**src/rtl/ppam_mon_pkg.sv**
```systemverilog
// Shared types and constants for the approximate-multiplier error monitor
// and its LFSR operand generator.
package ppam_mon_pkg;

  typedef enum logic [2:0] {
    IDLE,
    LOAD,
    SETTLE,
    CHECK,
    DONE
  } mon_state_t;

  localparam int OP_W   = 8;
  localparam int PROD_W = 16;
  localparam int ACC_W  = 32;

  // Taps 16,14,13,11 of a right-shifting Fibonacci LFSR land on bits 0,2,3,5.
  localparam logic [15:0] LFSR_TAPS    = 16'h002D;
  localparam logic [15:0] DEFAULT_SEED = 16'hACE1;

  function automatic logic [15:0] lfsr_next(input logic [15:0] v);
    return {^(v & LFSR_TAPS), v[15:1]};
  endfunction

endpackage

```
**src/rtl/ppam_lfsr16.sv**
```systemverilog
// 16-bit maximal-length Fibonacci LFSR with seed load; shared by the
// multiplier characterisation blocks.
module ppam_lfsr16
  import ppam_mon_pkg::*;
(
  input  logic        clk,
  input  logic        rst_n,
  input  logic        load,
  input  logic [15:0] seed,
  input  logic        step,
  output logic [15:0] value
);

  always_ff @(posedge clk) begin
    if (!rst_n || load) begin
      value <= seed;
    end else if (step) begin
      value <= lfsr_next(value);
    end
  end

endmodule

```
**src/rtl/ppam_error_monitor_ctrl.sv**
```systemverilog
// Sequencer that drives LFSR operands into an 8x8 approximate multiplier,
// waits for it to settle and accumulates error statistics against the exact product.
module ppam_error_monitor_ctrl
  import ppam_mon_pkg::*;
#(
  parameter int          N_SAMPLES     = 10000,
  parameter int          SETTLE_CYCLES = 4,
  parameter logic [15:0] LFSR_SEED     = DEFAULT_SEED
) (
  input  logic        clk,
  input  logic        rst_n,
  input  logic        start,
  input  logic        abort,
  output logic        busy,
  output logic        done,
  output logic [7:0]  mul_a,
  output logic [7:0]  mul_b,
  input  logic [15:0] mul_p,
  output logic [15:0] sample_cnt,
  output logic [15:0] err_count,
  output logic [31:0] sum_abs_ed,
  output logic [15:0] max_ed
);

  localparam logic [15:0] N_LAST      = N_SAMPLES[15:0];
  localparam logic [7:0]  SETTLE_INIT = 8'(SETTLE_CYCLES - 1);

  mon_state_t  state;
  logic [7:0]  settle_cnt;
  logic [15:0] lfsr_value;
  logic        lfsr_load;
  logic        lfsr_step;
  logic        start_ok;
  logic [15:0] exact;
  logic [15:0] ed;
  logic [15:0] sample_next;

  // Unsigned distance without going through a signed difference.
  function automatic logic [15:0] abs_diff(input logic [15:0] x, input logic [15:0] y);
    return (x >= y) ? (x - y) : (y - x);
  endfunction

  always_comb begin
    start_ok    = start && (state == IDLE || state == DONE);
    lfsr_load   = start_ok;
    lfsr_step   = (state == LOAD) && !abort;
    exact       = {8'd0, mul_a} * {8'd0, mul_b};
    ed          = abs_diff(exact, mul_p);
    sample_next = sample_cnt + 16'd1;
  end

  ppam_lfsr16 u_lfsr (
    .clk   (clk),
    .rst_n (rst_n),
    .load  (lfsr_load),
    .seed  (LFSR_SEED),
    .step  (lfsr_step),
    .value (lfsr_value)
  );

  always_ff @(posedge clk) begin
    if (!rst_n) begin
      state      <= IDLE;
      busy       <= 1'b0;
      done       <= 1'b0;
      mul_a      <= '0;
      mul_b      <= '0;
      settle_cnt <= '0;
      sample_cnt <= '0;
      err_count  <= '0;
      sum_abs_ed <= '0;
      max_ed     <= '0;
    end else begin
      case (state)
        IDLE, DONE: begin
          if (start_ok) begin
            state      <= LOAD;
            busy       <= 1'b1;
            done       <= 1'b0;
            sample_cnt <= '0;
            err_count  <= '0;
            sum_abs_ed <= '0;
            max_ed     <= '0;
          end else if (state == DONE) begin
            busy <= 1'b0;
            done <= 1'b1;
          end
        end
        LOAD: begin
          if (abort) begin
            state <= IDLE;
            busy  <= 1'b0;
          end else begin
            mul_a      <= lfsr_value[15:8];
            mul_b      <= lfsr_value[7:0];
            settle_cnt <= SETTLE_INIT;
            state      <= SETTLE;
          end
        end
        SETTLE: begin
          if (abort) begin
            state <= IDLE;
            busy  <= 1'b0;
          end else if (settle_cnt == 8'd0) begin
            state <= CHECK;
          end else begin
            settle_cnt <= settle_cnt - 8'd1;
          end
        end
        CHECK: begin
          // The sample is always accounted, even when aborting on this edge.
          if (ed != 16'd0) err_count <= err_count + 16'd1;
          sum_abs_ed <= sum_abs_ed + {16'd0, ed};
          if (ed > max_ed) max_ed <= ed;
          sample_cnt <= sample_next;
          if (abort) begin
            state <= IDLE;
            busy  <= 1'b0;
          end else if (sample_next == N_LAST) begin
            state <= DONE;
          end else begin
            state <= LOAD;
          end
        end
        default: begin
          state <= IDLE;
          busy  <= 1'b0;
        end
      endcase
    end
  end

endmodule

```
**config.mk**
```make
export PLATFORM = ihp-sg13g2
export DESIGN_NAME = ppam_error_monitor_ctrl
export DESIGN_NICKNAME = d
export VERILOG_FILES = /design/src/rtl/ppam_mon_pkg.sv /design/src/rtl/ppam_lfsr16.sv /design/src/rtl/ppam_error_monitor_ctrl.sv
export SDC_FILE = /design/constraint.sdc
export NUM_CORES = 1
export LEC_CHECK = 0
export BUFFER_PORTS_ARGS = -buffer_cell sg13g2_buf_2
export CAP_MARGIN = 25
export CORE_MARGIN = 25
export CORE_UTILIZATION = 43
export DETAILED_ROUTE_END_ITERATION = 8
export PLACE_DENSITY = 0.61
export REMOVE_ABC_BUFFERS = 1
export SETUP_SLACK_MARGIN = 0.05
export SLEW_MARGIN = 5
export SYNTH_ARGS = -nofsm -noshare
export SYNTH_HDL_FRONTEND = slang
export SYNTH_SLANG_ARGS = --single-unit
```
**constraint.sdc**
```tcl
create_clock -name clk -period 5.8 [get_ports clk]
set_clock_uncertainty 0.05 [all_clocks]
set_input_delay 1.16 -clock clk [delete_from_list [all_inputs] [get_ports clk]]
set_output_delay 1.16 -clock clk [all_outputs]
set_load 0.005 [all_outputs]
```
======== Word level (Yosys, flattened, before mapping) ========
Index checks and enable logic that the tools add are counted.
storage, ports and cells
  bits in registers ....................... 125
  input bits .............................. 20
  output and inout port bits .............. 98
  word-level logic and storage cells ...... 84
operators by class
  add/sub/neg operators ................... 6
  $mul .................................... 1
  order comparisons ....................... 2
  equality and inequality tests ........... 14
  mux-type cells .......................... 26
  bitwise operators ....................... 1
  reduce and logical (&&, ||, !) cells .... 23
operators by type and width
  kind                   count
  $pmux 16 s2            3
  $mux 16                4
  $pmux 32 s2            1
  $add 16x1->16 const B  2
  $add 32x16->32         1
  $mux 32                1
  $sub 16x16->16         2
  $mux 8                 3
  $eq 16x14->1 const B   1
  $ge 16x16->1           1
  $gt 16x16->1           1
  $mul 8x8->16           1
  $pmux 8 s2             1
  $reduce_bool 16->1     1
  $reduce_xor 16->1      1
  $mux 3                 5
  $pmux 3 s4             1
  $ne 2x2->1 const B     5
  $reduce_and 2->1       5
  $logic_not 8->1        1
  $sub 8x1->8 const B    1
  $eq 3x2->1 const B     2
  $reduce_and 3->1       2
  $reduce_bool 2->1      3
  16 further kinds       24

======== Depth between registers and ports, before layout ========
Gate-level depths: netlist (run 1).
  depth in word-level cells ............... 6
  gate-level depth with buffers ........... 45
  mapped depth without buffers ............ 33

======== Hierarchy ========
Synthesis (run 1) repeated with hierarchy kept, for this count alone.
second synthesis, totals
  cells, all modules ...................... 2002
  area, all modules ....................... 24962.3 µm²
by module, submodules not included
  module                   times used  cells each  area each (µm²)  seq. area each (µm²)
  ppam_error_monitor_ctrl  1           1909        23331.2          5339.8
  ppam_lfsr16              1           93          1631.1           783.8

======== Worst setup path after synthesis (run 1) ========
Ideal clock, no wire load.
  path type ............................... input port to flip-flop
  from .................................... input port mul_p[0]
  to ...................................... register sum_abs_ed[19]
  library setup time ...................... 0.122 ns
  arrival ................................. 5.004 ns
  data required time ...................... 5.628 ns
  slack ................................... 0.624 ns
  stages on the path ...................... 37
  path buffers ............................ 5
  path through ............................ nand2_1 -> nand2_1 -> a21o_1 -> a21o_1 -> o21ai_1 -> nand3_1 -> a21oi_1 -> or2_1 -> buf_1 -> nand3_1 -> a21oi_1 -> a21oi_1 -> nor4_2 -> a221oi_1 -> o21ai_1 -> o21ai_1 -> buf_8 -> mux2_1 -> xor2_1 -> buf_8 -> nor3_1 -> a21oi_2 -> o21ai_1 -> nand3_1 -> a221oi_1 -> o21ai_1 -> o21ai_1 -> o21ai_1 -> a21o_1 -> a21o_1 -> a22oi_1 -> o21ai_1 -> buf_2 -> buf_4 -> nor4_1 -> mux2_1 -> nor2_1
on the way
  word-level cells in the longest chain between the ends .. 4
  elaborated cells between the ends (all ways) .. 6
  those cells by class .................... add/sub (3); order compare (1); mux (2)
RTL lines
  what                                                   line                            source
  start: declaration                                     ppam_error_monitor_ctrl.sv:18   input logic [15:0] mul_p,
  $sub 16x16->16 / $ge 16x16->1 (equally long branches)  ppam_error_monitor_ctrl.sv:40   return (x >= y) ? (x - y) : (y - x);
  $mux 16 (*)                                            ppam_error_monitor_ctrl.sv:40
  $add 32x16->32 (*)                                     ppam_error_monitor_ctrl.sv:113  sum_abs_ed <= sum_abs_ed + {16'd0, ed};
  $pmux 32 s2 (*)                                        ppam_error_monitor_ctrl.sv:74   case (state)
  end signal: assignment                                 ppam_error_monitor_ctrl.sv:113
  end: declaration                                       ppam_error_monitor_ctrl.sv:21   output logic [31:0] sum_abs_ed,
Mark *: on every way between the ends. The rest lies on a longest branch, timed or not.
A chain may end at the register's enable or synchronous reset.

======== Worst setup path after layout (run 1) ========
  from .................................... register mul_b[4]
  to ...................................... register sum_abs_ed[15]
on the way
  word-level cells in the longest chain between the ends .. 5
  elaborated cells between the ends (all ways) .. 7
  those cells by class .................... add/sub (3); mul (1); order compare (1); mux (2)
RTL lines
  what                                                   line                            source
  start: declaration                                     ppam_error_monitor_ctrl.sv:17   output logic [7:0] mul_b,
  start signal: assignment                               ppam_error_monitor_ctrl.sv:95   mul_b <= lfsr_value[7:0];
  $mul 8x8->16 (*)                                       ppam_error_monitor_ctrl.sv:47   exact = {8'd0, mul_a} * {8'd0, mul_b};
  $sub 16x16->16 / $ge 16x16->1 (equally long branches)  ppam_error_monitor_ctrl.sv:40
  $mux 16 (*)                                            ppam_error_monitor_ctrl.sv:40
  $add 32x16->32 (*)                                     ppam_error_monitor_ctrl.sv:113
  $pmux 32 s2 (*)                                        ppam_error_monitor_ctrl.sv:74
Marked as above.

==> results.ini, run 1 <==
[synth]
syn_avg_cell_area_um2 = 12.4
ys_types = 39
ys_warn_count = 1
netlist_instances = 1765
yosys-top-cells-count = nand2_1 (246), o21ai_1 (165), a21oi_1 (158), nor2_1 (151), buf_1 (143)
synthFlopType = dfrbpq_1
ys_ff_latch = 125
netlist_area_um2 = 21900
synth_top_area_share_pct = 28.0
ys_seq_area_share_pct = 28.0
synth.most_common_cell = nand2_1
synth_area_leader_cell = dfrbpq_1
synth_area_leaders = dfrbpq_1 (28%), nand2_1 (8.2%), xnor2_1 (7.6%)

[worst_setup_path]
ff2ff_path_depth = 40
critical_path.slowest_cell = a221oi_1
path_max_fanout = 7
max_stage_delay_ns = 0.26
crit_type = register to register
cp_data_arrival_time_ns = 5.70
cpMostUsedCell = o21ai_1
critPathLaunchType = register
crit_required_ns = 5.99
endpoint_kind = register

[status]
failed_checks = fanout limit
status = finished, violations left

[global_routing]
gr-usage-all-layers_pct = 7.93
grt_start_max_net_pins = 17
antenna_found_initial = 0
grt-ovfl-total = 0
grt_pass1_vias = 11900
grt_pass1_wl_um = 73900

[timing]
relSlewSlack_pct = 82.2
finalSetupViolCount = 0
finalCritPeriodShare_pct = 95.0
grt_setup_unrepaired = true
worstMarginPinSlew_ns = 0.446
finalMaxSlewViolations = 0
fin_crit_ns = 5.51
fmax_ghz = 0.182
setup_ws_ns = 0.291
finalHoldViolCount = 0
drv_fanout = 1

[placed_design]
placed_cells = 1955
preCtsSetupSlack_ns = 0.0173
place.gp.congestion = 0.502
dp_hpwl_um = 37400
io_buffers = 117

[layout]
final_util_pct = 51.0
drive_above_1_share_pct = 13.4
layout.nets = 2106
antenna_cells_inserted = 0
layoutNonFillerInstCount = 2087
area_growth_pct = 17.0

[clock_tree]
tritoncts = built
cts_root_buffer = buf_8
clkTransAtPathRegs_ns = 0.02
clock_latency_ns = 0.37
hold_buffers = 0
cts_buffer_depth = 3
clock-sinks = 125
numCtsBuffers = 49
cts_max_level = 5

[power_and_ir_drop]
p_clk_share_pct = 46.3
p_sw_share_pct = 18.6
peakVddDrop_mv = 4.70
power_frac_seq_pct = 46.9
power.leakage_nw = 1640
switchingPower_uw = 467
power.density_nw_per_um2 = 98.3
p_comb_share_pct = 6.8
intPower_mw = 2.05

[die]
rows = 59
placeableCoreArea_um2 = 50200
die_area_um2 = 76000
start_util_pct = 43.6
taps = 0
io_pins = 118
die_x_um = 276
die_h_um = 276

[routing]
drt-metal2-wl_um = 25100
route.metal3.wl_um = 21000
firstDrtPassIters = 4
viasPerCell = 5.84
drtIter0Drc = 580
wl_metal4_um = 1360
vias = 12200
finalWirelength_um = 47500
drtAntennaViolNets = 0
wl_per_cell_um = 22.7
drcViolationCount = 0

[worst_hold_path]
hp-class = register to register
whs_path_depth = 2

[run]
cap_violations = 0

==> cell type report <==
class	count	area, um2
Clock inverter	3	16.3
Multi-Input combinational cell	1361	13700
Timing Repair Buffer	348	2960
Sequential cell	125	6150
Inverter	76	417
Tie cell	125	907
Fill cell	3086	24600
Clock buffer	49	1500
==> cell usage in the layout, fill, tap and decap left out, types with 67 or more instances in the layout <==
cell type / n
dfrbpq_1: 111
o21ai_1: 165
buf_1: 181
buf_2: 154
nand2_1: 239
xnor2_1: 115
tiehi: 125
inv_1: 77
nor2_1: 146
nand3_1: 67
a21oi_1: 155
==> registers in the layout, indices dropped and copies added (netlist names), 8 cells and up <==
register      flops
sample_cnt       16
u_lfsr.value     16
sum_abs_ed       32
mul_a             8
settle_cnt        8
max_ed           16
err_count        16
mul_b             8
==> final timing paths <==
| check | from | endpoint | slack, ns |
|---|---|---|---|
| worst max-delay path | mul_b[4] | sum_abs_ed[15] | 0.29 |
| worst min-delay path | done | done | 0.24 |
| worst max register to register | mul_b[4] | sum_abs_ed[15] | 0.29 |
| worst min register to register | done | done | 0.24 |
==> power groups by stage <==
| stage | clock, mW | combinational, mW | sequential (mW) |
|---|---|---|---|
| after floorplan | 0 | 0.101 | 1.19 |
| after global placement | 0 | 0.162 | 1.19 |
| after CTS | 1.18 | 0.164 | 1.18 |
| after global routing | 1.23 | 0.193 | 1.18 |
| after detailed placement | 0 | 0.163 | 1.19 |
| final | 1.17 | 0.172 | 1.18 |
==> metal layers <==
layer,vias up,global-route usage [%],part of all wire (%)
Metal3,230,13.0,44
Metal1,6483,-,-
Metal2,5477,19.3,53
Metal5,-,0,0
Metal4,0,0.0224,2.9
==> stage by stage <==
stage | hold WS [ns] | setup TNS, ns | power, mW | cell area [um2]
finish | 0.236 | 0 | 2.52 | 25600
global route | 0.250 | -1.54 | 2.60 | 25600
CTS | 0.236 | 0 | 2.52 | 24600
detailed placement | 0.227 | 0 | 1.35 | 23100
global placement | 0.228 | 0 | 1.35 | 23100
floorplan | 0.209 | -2.01 | 1.29 | 20900
==> worst max-delay path, delay by kind of cell (launching register included) <==
family                    cells  cell delay (ns)
xor gates and xnor gates      1             0.20
and+or+nand+nor              10             1.11
muxes                         2             0.32
buffers and inverters         7             0.85
AOI/OAI and AO/OA            20             2.62
DFF                           1             0.23
==> cell families (layout without fill, tap and decap cells) <==
group	Yosys count	count (layout)	synth area share, %
other cells	1	125	0.0332
xor+xnor	163	163	10.8
buf+inv	278	476	10.6
compound gates	416	416	18.7
flops	125	125	28.0
simple gates	751	751	29.4
mux	31	31	2.57
==> what timing repair did <==
item / CTS / global route
resized for setup: 0 / 90
endpoints found under the setup margin: 0 / 35
setup buffers: 0 / 80
Power figures use the tool's default switching activity.
==> run 2, diff against run 1 <==
--- a/config.mk
+++ b/config.mk
@@ -8,5 +8,5 @@
 export BUFFER_PORTS_ARGS = -buffer_cell sg13g2_buf_2
 export CAP_MARGIN = 25
-export CORE_MARGIN = 25
+export CORE_MARGIN = 18
 export CORE_UTILIZATION = 43
 export DETAILED_ROUTE_END_ITERATION = 8
==> constraint.sdc (replaced) <==
create_clock -name clk -period 5.8 [get_ports clk]
set_clock_uncertainty 0.05 [all_clocks]
set_input_delay 1.16 -clock clk [delete_from_list [all_inputs] [get_ports clk]]
set_output_delay 1.16 -clock clk [all_outputs]
set_load 0.1 [all_outputs]
==> results.ini, run 2 (same netlist as run 1, synthesis figures left out) <==
[status]
status = finished, violations left
failed_checks = fanout limit

[clock_tree]
clock-sinks = 125  ; unchanged
clock_latency_ns = 0.37  ; about the same
cts_root_buffer = buf_8
cts_buffer_depth = 3  ; unchanged
hold_buffers = 0  ; unchanged
cts_max_level = 5  ; unchanged
numCtsBuffers = 49  ; unchanged
tritoncts = built
clkTransAtPathRegs_ns = 0.03  ; about the same

[layout]
layout.nets = 2126  ; +0.95%
layout_common_cells = nand2_1 (237), buf_1 (196), o21ai_1 (165)
drive_above_1_share_pct = 12.8  ; -0.60 points
antenna_cells_inserted = 0  ; unchanged
top_register = sum_abs_ed
largest_reg_flops = 32  ; unchanged
register_area_um2 = 6150  ; unchanged
layoutNonFillerInstCount = 2107  ; +0.96%
multi_input_area_um2 = 13600  ; -0.74%
fillers = 3101  ; +0.49%
layout_commonest_cell = nand2_1
area_growth_pct = 17.5

[worst_setup_path]
crit_type = register to register
path_max_fanout = 8  ; +1
critical_path.slowest_cell = dfrbpq_2
critPathLaunchType = register
worstReg2RegEnd = sum_abs_ed[25]
critPathTopFamily = compound AO/OA/AOI/OAI gates
r2r-start = mul_a[4]
max_stage_delay_ns = 0.24  ; -0.02 ns
endpoint_kind = register
cpMostUsedCell = o21ai_1
r2r_slack_ns = 0.34  ; +0.05 ns
ff2ff_path_depth = 41  ; +2.5%
cp_data_arrival_time_ns = 5.66  ; -0.04 ns
crit_required_ns = 6.00  ; about the same
cp.buffers_inverters = 10  ; +3

[timing]
worstMarginPinSlew_ns = 0.465  ; +0.0190 ns
finalCritPeriodShare_pct = 94.1  ; -0.88 points
finalMaxSlewViolations = 0  ; unchanged
fin_crit_ns = 5.46  ; -0.0509 ns
relSlewSlack_pct = 81.5  ; -0.76 points
drv_fanout = 1  ; unchanged
fmax_ghz = 0.183  ; +0.93%
finalSetupViolCount = 0  ; unchanged
finalHoldViolCount = 0  ; unchanged
fin_setup_tns_ns = 0  ; unchanged
grt_setup_unrepaired = true

[die]
die_h_um = 262  ; -5.1%
die_area_um2 = 68400  ; -9.9%
io_pins = 118  ; unchanged
rows = 59  ; unchanged
die_x_um = 262  ; -5.1%
start_util_pct = 43.6  ; unchanged
taps = 0  ; unchanged
placeableCoreArea_um2 = 50200  ; unchanged

[global_routing]
grt-ovfl-total = 0  ; unchanged
grt_pass1_wl_um = 71800  ; -2.7%
antenna_found_initial = 0  ; unchanged
grt_start_max_net_pins = 17  ; unchanged
grt_pass1_vias = 11700  ; -1.6%
gr-usage-all-layers_pct = 8.60  ; +0.67 points

[worst_hold_path]
min_to = done
whs_path_depth = 2  ; unchanged
hold_path.startpoint = done
hp-class = register to register

[placed_design]
io_buffers = 117  ; unchanged
placed_cells = 1954  ; -0.051%
place.gp.congestion = 0.495  ; -1.3%
dp_hpwl_um = 36700  ; -2.1%

[power_and_ir_drop]
peakVddDrop_mv = 7.78  ; +66%
power.density_nw_per_um2 = 98.2  ; about the same
power.leakage_nw = 1640  ; about the same
power_mw = 2.53  ; +0.32%

[routing]
drtIter0Drc = 668  ; +15%
vias = 12200  ; +0.34%
drtAntennaViolNets = 0  ; unchanged
wl_per_cell_um = 22.1  ; -2.7%
drcViolationCount = 0  ; unchanged
firstDrtPassIters = 5  ; +1
viasPerCell = 5.81  ; -0.61%
finalWirelength_um = 46600  ; -1.8%

[run]
cap_violations = 0  ; unchanged

[run 2: changes by cell type in the layout (fill, tap and decap cells not counted), moves of 2 or more]
cell	delta
buf_2	+2
nor3_1	+6
nor2_2	-3
buf_1	+15
nand2_1	-2
nand2_2	+2
nor2_1	+3
nor4_2	-4
nor4_1	+4
nor3_2	-6
buf_8	+3
[run 2: timing repair]
item                       in CTS  in global routing
pin swaps                       3                 91
setup endpoints to repair       1                 37
resized for setup               0                 85
setup buffers                   1                100
[run 2: final cells by class]
cell class              instances  share of cell area, %
clock buffers                  49                   5.85
clock inverters                 3                 0.0635
inverters                      76                   1.62
multi-input cells            1361                   52.7
flip-flops and latches        125                   23.9
tie cells                     125                   3.53
repair buffers                368                   12.3
[run 2: worst min-delay path, stage by stage (launching register included)]
cell and delay [ns]:
dfrbpq_1 0.17, a21oi_1 0.05, nor2_1 0.03
[run 2: how the worst max path moves through the flow]
stage	startpoint	cells past startpoint	slack, ns	to
3_5_place_dp	mul_p[0]	34	0.03	sum_abs_ed[26]
3_3_place_gp	mul_p[0]	34	0.07	sum_abs_ed[26]
6_report	mul_a[4]	41	0.34	sum_abs_ed[25]
5_1_grt	mul_a[4]	39	-0.10	sum_abs_ed[15]
4_1_cts	mul_b[4]	39	0.06	sum_abs_ed[15]
2_1_floorplan	mul_a[0]	32	-0.60	sum_abs_ed[26]
[run 2: metal layers]
| layer | routed length, um | GRT usage, % |
|---|---|---|
| Metal5 | 15 | 0 |
| Metal4 | 1580 | 0.120 |
| Metal3 | 20600 | 14.1 |
| Metal2 | 24400 | 20.9 |
[run 2: metrics by stage]
stage                     hold WS [ns]  area, um2  utilization, %  setup WS, ns
after floorplan                  0.209      20900               -        -0.599
after global placement           0.224      23100            46.0        0.0741
after detailed placement         0.232      23100            46.0        0.0326
after CTS                        0.238      24600            49.1        0.0616
after global routing             0.263      25700            51.2        -0.103
final                            0.238      25700            51.2         0.342
[run 2: report_power, final]
group / internal (mW) / total [mW] / switching [mW]
clock network: 0.818 / 1.16 / 0.339
registers: 1.17 / 1.18 / 0.00681
logic: 0.0585 / 0.187 / 0.129
==> run 3, diff against run 2 <==
Settings changed: REMOVE_ABC_BUFFERS 1 to unset.
==> results.ini, run 3 (same netlist as run 1, synthesis figures left out) <==
[status]
status = finished, violations left
failed_checks = fanout limit

[layout]
fillers = 3094  ; -0.23%
drive_above_1_share_pct = 13.6  ; +0.83 points
top_register = sum_abs_ed
area_growth_pct = 18.1
layout_common_cells = nand2_1 (241), buf_1 (183), o21ai_1 (165)
final_util_pct = 51.5  ; +0.28 points
antenna_cells_inserted = 0  ; unchanged
largest_reg_flops = 32  ; unchanged
layout.nets = 2123  ; -0.14%
design_area_um2 = 25900  ; +0.55%
layout_commonest_cell = nand2_1

[timing]
finalCritPeriodShare_pct = 95.3  ; +1.1 points
worstMarginPinSlew_ns = 0.664  ; +0.199 ns
fin_crit_ns = 5.52  ; +0.0666 ns
finalMaxSlewViolations = 0  ; unchanged
fmax_ghz = 0.181  ; -1.2%
grt_setup_unrepaired = true
drv_fanout = 1  ; unchanged
finalHoldViolCount = 0  ; unchanged
finalSetupViolCount = 0  ; unchanged
relSlewSlack_pct = 73.5  ; -7.9 points

[run]
cap_violations = 0  ; unchanged

[worst_setup_path]
crit_required_ns = 6.00  ; about the same
worstReg2RegEnd = sum_abs_ed[26]
max_stage_delay_ns = 0.23  ; about the same
path_max_fanout = 8  ; unchanged
setup.worst_path.end = sum_abs_ed[26]
cp-startpoint = mul_b[2]
cpMostUsedCell = o21ai_1
critPathLaunchType = register
r2r_slack_ns = 0.28  ; -0.07 ns
cp_data_arrival_time_ns = 5.73  ; +0.07 ns
endpoint_kind = register
r2r-start = mul_b[2]
ff2ff_path_depth = 40  ; -2.4%
critical_path.slowest_cell = dfrbpq_2
crit_type = register to register

[die]
die_h_um = 262  ; unchanged
taps = 0  ; unchanged
placeableCoreArea_um2 = 50200  ; unchanged
rows = 59  ; unchanged
die_area_um2 = 68400  ; unchanged
die_x_um = 262  ; unchanged
io_pins = 118  ; unchanged
start_util_pct = 43.6  ; unchanged

[routing]
drtIter0Drc = 707  ; +5.8%
drt-metal2-wl_um = 25500  ; +4.4%
drtAntennaViolNets = 0  ; unchanged
route.metal3.wl_um = 20500  ; -0.86%
finalWirelength_um = 47400  ; +1.8%
wl_metal4_um = 1500  ; -4.6%
viasPerCell = 5.88  ; +1.3%
vias = 12400  ; +1.1%
drcViolationCount = 0  ; unchanged
firstDrtPassIters = 5  ; unchanged
wl_per_cell_um = 22.5  ; +1.9%

[power_and_ir_drop]
power.leakage_nw = 1630  ; -0.50%
peakVddDrop_mv = 5.95  ; -24%
power.density_nw_per_um2 = 97.9  ; -0.32%

[placed_design]
io_buffers = 117  ; unchanged
place_area_um2 = 23000  ; -0.27%
place.gp.congestion = 0.503  ; +1.5%
dp_hpwl_um = 37200  ; +1.5%

[worst_hold_path]
hold_path.startpoint = done
hp-class = register to register

[clock_tree]
numCtsBuffers = 49  ; unchanged
cts_buffer_depth = 3  ; unchanged
clkTransAtPathRegs_ns = 0.02  ; about the same
tritoncts = built
cts_max_level = 5  ; unchanged
cts_root_buffer = buf_8
clock_latency_ns = 0.37  ; about the same
clock-sinks = 125  ; unchanged

[global_routing]
antenna_found_initial = 0  ; unchanged
gr-usage-all-layers_pct = 8.79  ; +0.19 points
grt_start_max_net_pins = 17  ; unchanged
grt-ovfl-total = 0  ; unchanged
grt_pass1_vias = 11600  ; -0.54%
grt_pass1_wl_um = 73000  ; +1.6%

==> run 3: cell count changes in the layout (fill, tap and decap cells not counted), sizes merged <==
cell	delta
buf	-3
==> run 3: area by class of cell <==
class                   count  area, um2  area share (%)
multi-input cells        1361      13600            52.6
flip-flops and latches    125       6150            23.8
repair buffers            365       3260            12.6
clock buffers              49       1500            5.82
tie cells                 125        907            3.51
inverters                  76        419            1.62
clock inverters             3       16.3          0.0632
==> run 3: worst max-delay path: cells and delay by family (launching register included) <==
| kind | cells | cell delay (ns) |
|---|---|---|
| buffers and inverters | 8 | 0.88 |
| DFF | 1 | 0.23 |
| xor gates and xnor gates | 3 | 0.54 |
| muxes | 2 | 0.35 |
| AOI/OAI and AO/OA | 16 | 1.94 |
| and+or+nand+nor | 11 | 1.43 |
==> run 3: how the worst min path moves through the flow <==
stage | end | slack (ns) | depth (start not counted)
3_3_place_gp | settle_cnt[7] | 0.22 | 2
5_1_grt | settle_cnt[7] | 0.25 | 2
4_1_cts | done | 0.24 | 2
2_1_floorplan | settle_cnt[7] | 0.21 | 2
6_report | done | 0.23 | 2
3_5_place_dp | settle_cnt[7] | 0.23 | 2
==> run 3: power by group <==
| part | switching, mW | internal [mW] |
|---|---|---|
| Clock | 0.336 | 0.818 |
| Sequential | 0.00655 | 1.17 |
| Combinational | 0.132 | 0.0633 |
| Total | 0.475 | 2.05 |
==> run 3: metal layers <==
metal | track usage (%) | part of all wire (%) | vias up
Metal1 | - | - | 6527
Metal2 | 22.3 | 54 | 5573
Metal3 | 13.8 | 43 | 270
Metal4 | 0 | 3.2 | 2
Metal5 | 0 | 0.0042 | -
==> run 3: timing repair <==
| item | CTS | global route |
|---|---|---|
| resized for setup | 0 | 108 |
| setup endpoints to repair | 1 | 37 |
| pin swaps | 1 | 80 |
| setup buffers | 1 | 105 |
| hold buffers | 0 | 0 |
==> run 3: stage by stage <==
step | cells | power (mW) | setup TNS, ns | hold slack (ns) | setup slack [ns]
6_report | 2104 | 2.53 | 0 | 0.235 | 0.275
5_1_grt | 2104 | 2.61 | -1.07 | 0.253 | -0.123
4_1_cts | 1999 | 2.53 | 0 | 0.236 | 0.0648
3_5_place_dp | 1946 | 1.37 | 0 | 0.228 | 0.0566
3_3_place_gp | 1946 | 1.37 | 0 | 0.225 | 0.138
2_1_floorplan | 1889 | 1.33 | 0 | 0.211 | 0.253
